===== config.mk =====
export PLATFORM = asap7
export DESIGN_NAME = neuron_mac
export DESIGN_NICKNAME = d
export VERILOG_FILES = /design/src/rtl/neuron_mac.sv
export SDC_FILE = /design/constraint.sdc
export NUM_CORES = 1
export LEC_CHECK = 0
export BUFFER_PORTS_ARGS = -buffer_cell BUFx2_ASAP7_75t_R
export CORE_AREA = 2 2 14.2 13.2
export CORNER = BC
export CTS_BUF_LIST = BUFx2_ASAP7_75t_R BUFx4_ASAP7_75t_R BUFx8_ASAP7_75t_R
export DETAILED_ROUTE_END_ITERATION = 8
export DIE_AREA = 0 0 16.2 15.2
export GPL_ROUTABILITY_DRIVEN = 0
export PLACE_DENSITY = 0.69
export SYNTH_ARGS = -nofsm -noshare
export SYNTH_HDL_FRONTEND = slang
export SYNTH_SLANG_ARGS = --single-unit

===== constraint.sdc =====
# times in ps, capacitances in fF
create_clock -name clk -period 1060 [get_ports clk]
set_input_delay 318 -clock clk [delete_from_list [all_inputs] [get_ports clk]]
set_output_delay 318 -clock clk [all_outputs]
set_load 0.5 [all_outputs]

===== src/rtl/neuron_mac.sv =====
// Sequential signed multiply-accumulate with per-beat saturation, feeding the
// neuron's bias adder through a valid/ready handshake.
module neuron_mac #(
   parameter int N_INPUTS = 4,
   parameter int DATA_W   = 8,
   parameter int ACC_W    = 16
) (
   input  logic              clk,
   input  logic              rst_n,
   input  logic              start,
   input  logic              in_valid,
   output logic              in_ready,
   input  logic [DATA_W-1:0] x,
   input  logic [DATA_W-1:0] w,
   output logic [ACC_W-1:0]  acc_out,
   output logic              out_valid,
   input  logic              out_ready,
   output logic              busy,
   output logic              overflow
);

   localparam int CNT_W  = $clog2(N_INPUTS + 1);
   localparam int PROD_W = 2 * DATA_W;

   typedef enum logic [1:0] {
      IDLE  = 2'd0,
      ACCUM = 2'd1,
      DONE  = 2'd2
   } state_t;

   state_t                  state_reg;
   state_t                  state_next;
   logic [ACC_W-1:0]        acc_reg;
   logic [CNT_W-1:0]        count_reg;
   logic                    overflow_reg;

   logic                    beat;
   logic                    last_beat;
   logic signed [PROD_W-1:0] prod;
   logic signed [ACC_W:0]   acc_ext;
   logic signed [ACC_W:0]   prod_ext;
   logic signed [ACC_W:0]   sum;
   logic                    sat_hit;
   logic [ACC_W-1:0]        acc_sat;

   assign beat      = in_valid && (state_reg == ACCUM);
   assign last_beat = beat && (count_reg == CNT_W'(N_INPUTS - 1));

   // One extra bit of headroom lets the top two bits of the sum detect overflow.
   assign prod     = $signed(x) * $signed(w);
   assign acc_ext  = {acc_reg[ACC_W-1], acc_reg};
   assign prod_ext = {{(ACC_W + 1 - PROD_W){prod[PROD_W-1]}}, prod};
   assign sum      = acc_ext + prod_ext;
   assign sat_hit  = sum[ACC_W] != sum[ACC_W-1];

   always_comb begin
      acc_sat = sum[ACC_W-1:0];
      if (sat_hit) begin
         acc_sat = sum[ACC_W] ? {1'b1, {(ACC_W-1){1'b0}}} : {1'b0, {(ACC_W-1){1'b1}}};
      end
   end

   always_ff @(posedge clk) begin
      if (!rst_n) begin
         state_reg <= IDLE;
      end else begin
         state_reg <= state_next;
      end
   end

   always_comb begin
      state_next = state_reg;
      case (state_reg)
         IDLE:    if (start)     state_next = ACCUM;
         ACCUM:   if (last_beat) state_next = DONE;
         DONE:    if (out_ready) state_next = IDLE;
         default:                state_next = IDLE;
      endcase
   end

   always_comb begin
      in_ready  = (state_reg == ACCUM);
      out_valid = (state_reg == DONE);
      busy      = (state_reg != IDLE);
      acc_out   = acc_reg;
      overflow  = overflow_reg;
   end

   // Accumulator holds its value in IDLE so the last result stays visible.
   always_ff @(posedge clk) begin
      if (!rst_n) begin
         acc_reg      <= '0;
         count_reg    <= '0;
         overflow_reg <= 1'b0;
      end else if (state_reg == IDLE && start) begin
         acc_reg      <= '0;
         count_reg    <= '0;
         overflow_reg <= 1'b0;
      end else if (beat) begin
         acc_reg      <= acc_sat;
         count_reg    <= count_reg + CNT_W'(1);
         overflow_reg <= overflow_reg | sat_hit;
      end
   end

endmodule


After elaboration in Yosys (flattened, before gate mapping)
Index checks and enable logic that the tools add are counted.

storage, ports and cells
  flip-flop bits (word level) = 22
  output and inout port bits = 20
  input bits = 21
  logic and storage cells = 29

cells by class
  add/subtract/negate cells = 2
  reductions and logical operators = 7
  multipliers = 1
  equal/unequal tests = 7
  muxes and demuxes = 6
  bitwise gates (word level) = 2

operators with widths
  kind                 number
  $mux 16              2
  $add 16x16->17       1
  $mul 8x8->16         1
  $mux 2               3
  $pmux 2 s3           1
  $ne 2x1->1 const B   2
  $add 3x1->3 const B  1
  $eq 3x2->1 const B   1
  $logic_and 1x1->1    3
  $reduce_and 3->1     1
  $eq 2x1->1 const B   1
  $eq 2x2->1 const B   1
  $logic_not 2->1      1
  $ne 2x2->1 const B   1
  $reduce_bool 2->1    1
  $reduce_or 2->1      1
  $ne 1x1->1           1
  $not 1->1            1
  $or 1x1->1           1

Longest topological paths before layout
Gate-level depths: netlist of run 1.

  depth in word-level cells = 5
  gate-level depth with buffers = 24
  depth with buffers taken out = 21

Worst setup path after synthesis of run 1
OpenSTA, ideal clock, no wires.

  kind = input to register
  start = input w[0]
  end = register acc_reg[0], in the netlist acc_out[0]
  path buffers = 3
  data arrival time = 880.4 ps
  setup time = 14.0 ps
  setup slack = 165.6 ps
  stages on the path = 22
  required time = 1046.0 ps
  cell sequence = BUFx2 -> BUFx2 -> AND2x2 -> XNOR2x2 -> XNOR2x2 -> FAx1 -> INVx1 -> FAx1 -> INVx1 -> FAx1 -> FAx1 -> FAx1 -> INVx1 -> MAJx2 -> AOI221x1 -> AO21x1 -> NAND3x1 -> MAJx2 -> AOI211x1 -> BUFx2 -> OR4x1 -> NAND3x1

on the way
  cells in the longest elaborated chain, start to end = 4
  elaborated cells between the ends (all ways) = 5
  classes of those cells = add/sub (1); mul (1); eq/ne (1); mux (2)

ends and longest elaborated chain
  element                                line    RTL
  start: declaration                     14      input logic [DATA_W-1:0] w,
  $mul 8x8->16 *                         50      assign prod = $signed(x) * $signed(w);
  $add 16x16->17 *                       53      assign sum = acc_ext + prod_ext;
  $mux 16 or $ne 1x1->1 (tied branches)  59, 54
  $mux 16 *                              58      if (sat_hit) begin
  end signal: assignment                 100     acc_reg <= acc_sat;
  end: declaration                       33      logic [ACC_W-1:0] acc_reg;

Mark *: on every way between the ends. The rest lies on a longest branch, timed or not.
A chain may end at the register's enable or synchronous reset.

Worst setup path in the final report of run 1
  start = input x[7]
  end = register acc_reg[0], in the netlist acc_out[0]

on the way
  cells in the longest elaborated chain, start to end = 4
  elaborated cells between the ends (all ways) = 5
  classes of those cells = add/sub (1); mul (1); eq/ne (1); mux (2)

ends and longest elaborated chain
  element                                line    RTL
  start: declaration                     13      input logic [DATA_W-1:0] x,
  $mul 8x8->16 *                         50
  $add 16x16->17 *                       53
  $mux 16 or $ne 1x1->1 (tied branches)  59, 54
  $mux 16 *                              58

Marks and branches as above.

==> impl_summary.log, run 1 <==
[metrics] Root Buffer: BUFx4_ASAP7_75t_R
[metrics] most common library cell in the layout ignoring fill and taps: INVx1_ASAP7_75t_R
[metrics] detailed-routed wire length on M3: 652 um
[metrics] boundary pin count: 41
[metrics] final routed wire length divided by cell count: ~1.9 um
[metrics] highest ir drop seen on vdd: between 0.004 and 0.005 V
[metrics] antenna fix cells: 0
[metrics] number of maximum-capacitance constraint violations: 0
[metrics] number of flip-flops under the largest register name: 16
[metrics] final routed wirelength across all metal layers: 1.253 mm
[metrics] First-pass DRT Iterations: 4
[metrics] Tcrit/Tclk final: 84.05%
[metrics] Data required, critical path: 1090 ps
[metrics] commonest cells after routing, fill and taps aside: INVx1_ASAP7_75t_R, FAx1_ASAP7_75t_R, XNOR2x2_ASAP7_75t_R
[metrics] arrival time reported for the critical path endpoint: just over 900 ps
[metrics] Int Pwr: 0.3881 mW
[metrics] buffer levels on the longest clock path: 2
[metrics] element type at the critical path end: flip-flop
[metrics] Clock power frac: 2.5%
[metrics] max-slew violation count: 0
[metrics] Pwr per Cell Area: 10,650 nW/um^2
[metrics] Resized cells post-CTS: 0
[metrics] syn_nets: between 600 and 700
[metrics] detailed-route via count: 4,382
[metrics] DRC violations left: 0
[metrics] finished layout cell area: slightly below 70 um^2
[metrics] post-synthesis instance total: between 500 and 600
[metrics] number of buffer cells added on primary ports: 40
[metrics] Tightest Pin Transition: 143.3 ps
[metrics] Worst Path Buf+Inv: 4
[metrics] initial standard-cell utilization of the core: 49.71%
[metrics] synthesis-stage register bit count: 22
[metrics] Relative slew margins: between 50% and 60%
[metrics] Switch Pwr: 0.3374 mW
[metrics] cell type of the slowest stage on the worst timing path: FAx1_ASAP7_75t_R
[metrics] most frequent cell on the critical path: FAx1_ASAP7_75t_R
[metrics] combined area of all synthesized cells: 64.94 um^2
[metrics] Antenna Nets Post-Route: 0
[metrics] TritonCTS clock tree: built
[metrics] pin count of the biggest net entering global routing: 21
[metrics] stage delay of the slowest cell on the critical path: approximately 74 ps
[metrics] CTS clk-pin slew, worst paths: 20 ps
[metrics] NumNets Final: 651
[metrics] critical path class: in -> reg
[metrics] clock latency at the later pin of the worst-skew pair: 41 ps
[metrics] H-tree level count: 1
[metrics] # hold bufs at CTS: 0
[metrics] Filler Cells Inserted: a little over 700
[metrics] number of failing hold endpoints at the final stage: 0
[metrics] remaining global-route overflow: 0
[metrics] result of the run: completed
[metrics] crit start category: input pin
[metrics] cell area after placement: 67.74 um^2
[metrics] number of sinks handled by clock tree synthesis: 22
[metrics] Fin Setup TNS: 0 ps
[metrics] ratio of cells with drive above 1 in the final layout: approximately two fifths
[metrics] minimum hold slack: approximately 45 ps
[metrics] clock buffer count from CTS: 3
[metrics] worst min path class: reg -> reg
[metrics] library cells used by synthesis: 35
[metrics] number of global-route vias before repair: 4,321
[metrics] sequential area share after synthesis: 9.879%
[metrics] synthesized area per cell: 0.1162 um^2
[metrics] overall power consumption: slightly above 0.7 mW
[metrics] first-pass GRT wire length: 2.086 mm
[metrics] setup repair after global routing missed its margin: no
[metrics] first-iteration detailed-routing DRC count: approximately 120
[metrics] cell family with the largest share of critical-path delay: adder cells
[metrics] count of yosys warnings during synthesis: 1
[metrics] Routed M4 length: 100 um
[metrics] maximum fanout encountered on the critical timing path: 18
[metrics] setup bufs post-CTS: 0
[metrics] final setup vio count: 0
[metrics] maximum frequency from static timing analysis: roughly 1100 MHz
[metrics] Die Outline Area: 246.2 um^2
[metrics] hpwl dp: 1.073 mm
[metrics] leakage power: 49.20 nW
[metrics] clock skew after layout: 2.667 ps
[metrics] sequential group share of total power: under 10%
[metrics] combinational fraction of design power: 91.8%
[metrics] layout overhead on the synthesized area: 4.895%
[metrics] vertical die dimension: 15.20 um
[metrics] DR vias/cell: 6.731
[metrics] placeable core region: between 100 and 150 um^2
[metrics] switching power share of the total: 46.51%
[metrics] series of cell instances along the critical path: BUFx2 -> AND2x2 -> XNOR2x2 -> XNOR2x2 -> FAx1 -> INVx1 -> FAx1 -> INVx1 -> FAx1 -> FAx1 -> FAx1 -> INVx1 -> MAJx2 -> AOI221x1 -> AO21x1 -> NAND3x1 -> MAJx2 -> AOI211x1 -> OR4x1 -> NAND3x1
[metrics] Horiz. Die Dim: 16.20 um
[metrics] global-route total usage across every layer: 6.250%
[metrics] min cycle time layout: just under 900 ps
[metrics] total routed wire length on the M2 layer: between 400 and 500 um
[metrics] number of placement rows: 40
power groups by stage:
stage | combinational [mW] | sequential, mW | clock [mW]
final | 0.666 | 0.0410 | 0.0181
after global placement | 0.662 | 0.0424 | 0
after floorplan | 0.618 | 0.0417 | 0
after detailed placement | 0.666 | 0.0424 | 0
after global routing | 0.694 | 0.0413 | 0.0194
after CTS | 0.668 | 0.0411 | 0.0182
metal layers:
metal,track usage (%),up-vias,part of all wire (%)
M2,14.01,2478,37
M1,-,1657,-
M3,13.75,220,52
M4,1.141,27,8.0
M6,0,0,0
M7,0,-,0
M5,1.079,0,2.6
path summary, 6_finish.rpt:
| path | from | to | slack [ps] | cells past startpoint |
|---|---|---|---|---|
| max | x[7] | acc_out[0]$_SDFFE_PP0P_ | 169 | 20 |
| min | state_reg[1]$_SDFFE_PN0P_ | state_reg[0]$_SDFFE_PN0P_ | 45 | 1 |
| min reg2reg | state_reg[1]$_SDFFE_PN0P_ | state_reg[0]$_SDFFE_PN0P_ | 45 | 1 |
| max reg2reg | acc_out[6]$_SDFFE_PP0P_ | acc_out[0]$_SDFFE_PP0P_ | 467 | 20 |
synthesized netlist by cell type:
library cell,instances,area share (%)
XOR2x2_ASAP7_75t_R,18,4.4
OAI21x1_ASAP7_75t_R,6,1.1
AOI211x1_ASAP7_75t_R,2,0.54
MAJx2_ASAP7_75t_R,25,5.1
AOI21x1_ASAP7_75t_R,7,1.3
INVx1_ASAP7_75t_R,98,6.6
NAND3x1_ASAP7_75t_R,3,0.74
AO22x1_ASAP7_75t_R,1,0.20
AND3x1_ASAP7_75t_R,13,1.8
XNOR2x2_ASAP7_75t_R,52,13
AND5x1_ASAP7_75t_R,1,0.18
OR4x1_ASAP7_75t_R,2,0.31
OR2x2_ASAP7_75t_R,13,1.8
AO221x1_ASAP7_75t_R,2,0.45
OA21x2_ASAP7_75t_R,30,4.7
AO211x2_ASAP7_75t_R,1,0.36
FAx1_ASAP7_75t_R,58,18
OR3x1_ASAP7_75t_R,8,1.1
NOR2x1_ASAP7_75t_R,21,2.8
AOI221x1_ASAP7_75t_R,4,1.3
AO21x1_ASAP7_75t_R,30,4.0
BUFx2_ASAP7_75t_R,32,3.6
OAI22x1_ASAP7_75t_R,3,0.67
BUFx6f_ASAP7_75t_R,2,0.45
AOI22x1_ASAP7_75t_R,1,0.22
OA31x2_ASAP7_75t_R,1,0.34
DFFHQNx1_ASAP7_75t_R,22,9.9
AND4x1_ASAP7_75t_R,6,0.94
XNOR2x1_ASAP7_75t_R,3,0.81
AO32x1_ASAP7_75t_R,2,0.36
AND2x2_ASAP7_75t_R,41,5.5
OA211x2_ASAP7_75t_R,5,0.90
OR5x1_ASAP7_75t_R,3,0.54
NAND2x1_ASAP7_75t_R,40,5.4
OA22x2_ASAP7_75t_R,3,0.67
logic make-up after synthesis:
kind of cell / count (synthesis) / synth area share [%]
simple gates: 151 / 21.04
buf+inv: 132 / 10.64
compound gates: 98 / 17.06
fa+ha+maj: 83 / 23.28
xor+xnor: 73 / 18.10
flops: 22 / 9.879
layout make-up:
class / instances / area (um^2) / area share, %
multi-input combinational: 405 / 51.61 / 75.77
sequential: 22 / 6.415 / 9.418
inverter: 98 / 4.287 / 6.293
timing repair buffer: 42 / 3.091 / 4.538
tap: 80 / 2.333 / 3.425
clock buffer: 3 / 0.3062 / 0.4495
clock inverter: 1 / 0.07290 / 0.1070
stage by stage:
stage / utilization, % / instances / setup WS, ps
floorplan: - / 559 / 165.6
global placement: 51.85 / 647 / 136.6
detailed placement: 51.85 / 647 / 128.0
CTS: 52.14 / 651 / 170.2
global route: 52.14 / 651 / 137.8
finish: 52.14 / 651 / 169.0
No activity file was read; power rests on OpenSTA's default activity.
==> run 2, diff against run 1 <==
clock period = 870 ps   (was 1060 ps; I/O delays follow)
==> impl_summary.log, run 2 (synthesized netlist as in run 1, its figures left out) <==
[metrics] clock skew after layout: 1.979 ps
[metrics] number of flip-flops under the largest register name: 16
[metrics] detailed-route via count: 4,486
[metrics] most common library cell in the layout ignoring fill and taps: INVx1_ASAP7_75t_R
[metrics] result of the run: completed
[metrics] depth of the most critical reg-to-reg path: 17
[metrics] sequential group share of total power: 5.7%
[metrics] commonest cells after routing, fill and taps aside: INVx1_ASAP7_75t_R, FAx1_ASAP7_75t_R, XNOR2x2_ASAP7_75t_R
[metrics] Resized cells post-CTS: 0
[metrics] initial standard-cell utilization of the core: between 40% and 50%
[metrics] NumNets Final: 655
[metrics] pre-CTS setup slack: -0.09875 ps
[metrics] Data required, critical path: around 900 ps
[metrics] hpwl dp: 1.069 mm
[metrics] end point of the most critical hold path: state_reg[0]$_SDFFE_PN0P_
[metrics] ratio of cells with drive above 1 in the final layout: 41.57%
[metrics] number of sinks handled by clock tree synthesis: 22
[metrics] setup slack, reg-to-reg: 278 ps
[metrics] DRC violations left: 0
[metrics] crit start category: input pin
[metrics] maximum frequency from static timing analysis: 1210 MHz
[metrics] max-slew violation count: 0
[metrics] setup bufs post-CTS: 0
[metrics] antenna fix cells: 0
[metrics] element type at the critical path end: flip-flop
[metrics] Antenna Nets Post-Route: 0
[metrics] Filler Cells Inserted: 721
[metrics] first-iteration detailed-routing DRC count: 72
[metrics] number of failing hold endpoints at the final stage: 0
[metrics] Relative slew margins: 55.36%
[metrics] Final WS setup: between 40 and 50 ps
[metrics] worst min path class: reg -> reg
[metrics] number of maximum-capacitance constraint violations: 0
[metrics] Pwr per Cell Area: 12,950 nW/um^2
[metrics] global-route total usage across every layer: 6.487%
[metrics] final setup vio count: 0
[metrics] vertical die dimension: between 15 and 20 um
[metrics] Horiz. Die Dim: 16.20 um
[metrics] CTS clk-pin slew, worst paths: a little under 20 ps
[metrics] leakage power: 49.46 nW
[metrics] core occupancy in the finished layout: 52.41%
[metrics] number of global-route vias before repair: about 4,500
[metrics] Int Pwr: about 0.47 mW
[metrics] Root Buffer: BUFx4_ASAP7_75t_R
[metrics] maximum fanout encountered on the critical timing path: 11
[metrics] arrival time reported for the critical path endpoint: 857 ps
[metrics] final routed wirelength across all metal layers: 1.259 mm
[metrics] final routed wire length divided by cell count: 1.922 um
[metrics] first-pass GRT wire length: 2.154 mm
[metrics] Switch Pwr: between 0.4 and 0.5 mW
[metrics] setup repair after global routing missed its margin: no
[metrics] Die Outline Area: around 250 um^2
[metrics] pin count of the biggest net entering global routing: 21
[metrics] First-pass DRT Iterations: 4
[metrics] DR vias/cell: 6.849
[metrics] critical path class: in -> reg
[metrics] number of placement rows: 40
[metrics] placeable core region: 130.6 um^2
[metrics] highest ir drop seen on vdd: 0.005833 V
[metrics] combinational fraction of design power: just over 90%
[metrics] number of stages on the worst hold path: 1
[metrics] worst reg2reg endpoint: acc_out[0]$_SDFFE_PP0P_
[metrics] remaining global-route overflow: 0
[metrics] boundary pin count: 41
[metrics] clock latency at the later pin of the worst-skew pair: 41 ps
[metrics] Clock power frac: 2.5%
[metrics] Tcrit/Tclk final: around 95%
[metrics] switching power share of the total: 46.66%
[metrics] # hold bufs at CTS: 0
[metrics] min cycle time layout: between 800 and 900 ps
[metrics] clock buffer count from CTS: 3
[metrics] worst hold path startpoint: state_reg[1]$_SDFFE_PN0P_
[metrics] Tightest Pin Transition: 142.9 ps
[metrics] H-tree level count: 1
[metrics] reg-to-reg critical path startpoint: acc_out[6]$_SDFFE_PP0P_
[metrics] number of buffer cells added on primary ports: 40
[metrics] TritonCTS clock tree: built
[metrics] layout overhead on the synthesized area: 5.434%
[metrics] buffer levels on the longest clock path: 2
==> run 2: metrics by stage <==
stage               total power [mW]  hold WS, ps  area, um^2  instances  setup TNS, ps
floorplan                     0.8033        43.07       64.94        559              0
global placement              0.8587        44.93       68.09        651              0
detailed placement            0.8632        45.42       68.09        651       -0.09875
CTS                           0.8879        44.99       68.47        655              0
global route                  0.9217        46.69       68.47        655              0
finish                        0.8869        43.86       68.47        655              0
==> run 2: worst max path at each step <==
stage | cells after the start | end | start
3_3_place_gp | 19 | acc_out[0]$_SDFFE_PP0P_ | w[2]
6_report | 19 | acc_out[0]$_SDFFE_PP0P_ | w[2]
2_1_floorplan | 22 | acc_out[0]$_SDFFE_PP0P_ | w[0]
5_1_grt | 20 | acc_out[0]$_SDFFE_PP0P_ | x[1]
4_1_cts | 19 | acc_out[0]$_SDFFE_PP0P_ | w[2]
3_5_place_dp | 19 | acc_out[0]$_SDFFE_PP0P_ | w[2]
==> run 2: power groups by stage <==
stage | Combinational [mW] | Clock (mW) | Sequential, mW
final | 0.814 | 0.0224 | 0.0502
after global routing | 0.847 | 0.0239 | 0.0506
after CTS | 0.815 | 0.0227 | 0.0503
after detailed placement | 0.811 | 0 | 0.0519
after global placement | 0.807 | 0 | 0.0518
after floorplan | 0.753 | 0 | 0.0508
==> run 2: final cells by class <==
| class | count | area, um^2 | area share [%] |
|---|---|---|---|
| timing repair buffer | 46 | 3.441 | 5.026 |
| clock buffer | 3 | 0.3062 | 0.4472 |
| sequential | 22 | 6.415 | 9.370 |
| inverter | 98 | 4.287 | 6.261 |
| multi-input combinational | 405 | 51.61 | 75.38 |
| clock inverter | 1 | 0.07290 | 0.1065 |
| tap | 80 | 2.333 | 3.407 |
==> run 2: layer usage <==
layer	vias up	global-route usage (%)	routed length (um)
M1	1665	-	-
M5	2	0.9295	27
M6	0	0	0
M2	2573	13.78	442
M4	32	1.553	105
M7	-	0	0
M3	214	14.79	683
==> run 2: critical path: stages <==
cell and delay, ps:
BUFx2_ASAP7_75t_R 24, NAND2x1_ASAP7_75t_R 19, FAx1_ASAP7_75t_R 46, FAx1_ASAP7_75t_R 37
INVx1_ASAP7_75t_R 16, FAx1_ASAP7_75t_R 30, INVx1_ASAP7_75t_R 14, FAx1_ASAP7_75t_R 68
FAx1_ASAP7_75t_R 74, FAx1_ASAP7_75t_R 42, INVx1_ASAP7_75t_R 13, MAJx2_ASAP7_75t_R 19
AOI221x1_ASAP7_75t_R 20, AO21x1_ASAP7_75t_R 25, NAND3x1_ASAP7_75t_R 18, MAJx2_ASAP7_75t_R 22
AOI211x1_ASAP7_75t_R 48, OR4x1_ASAP7_75t_R 43, NAND3x1_ASAP7_75t_R 15
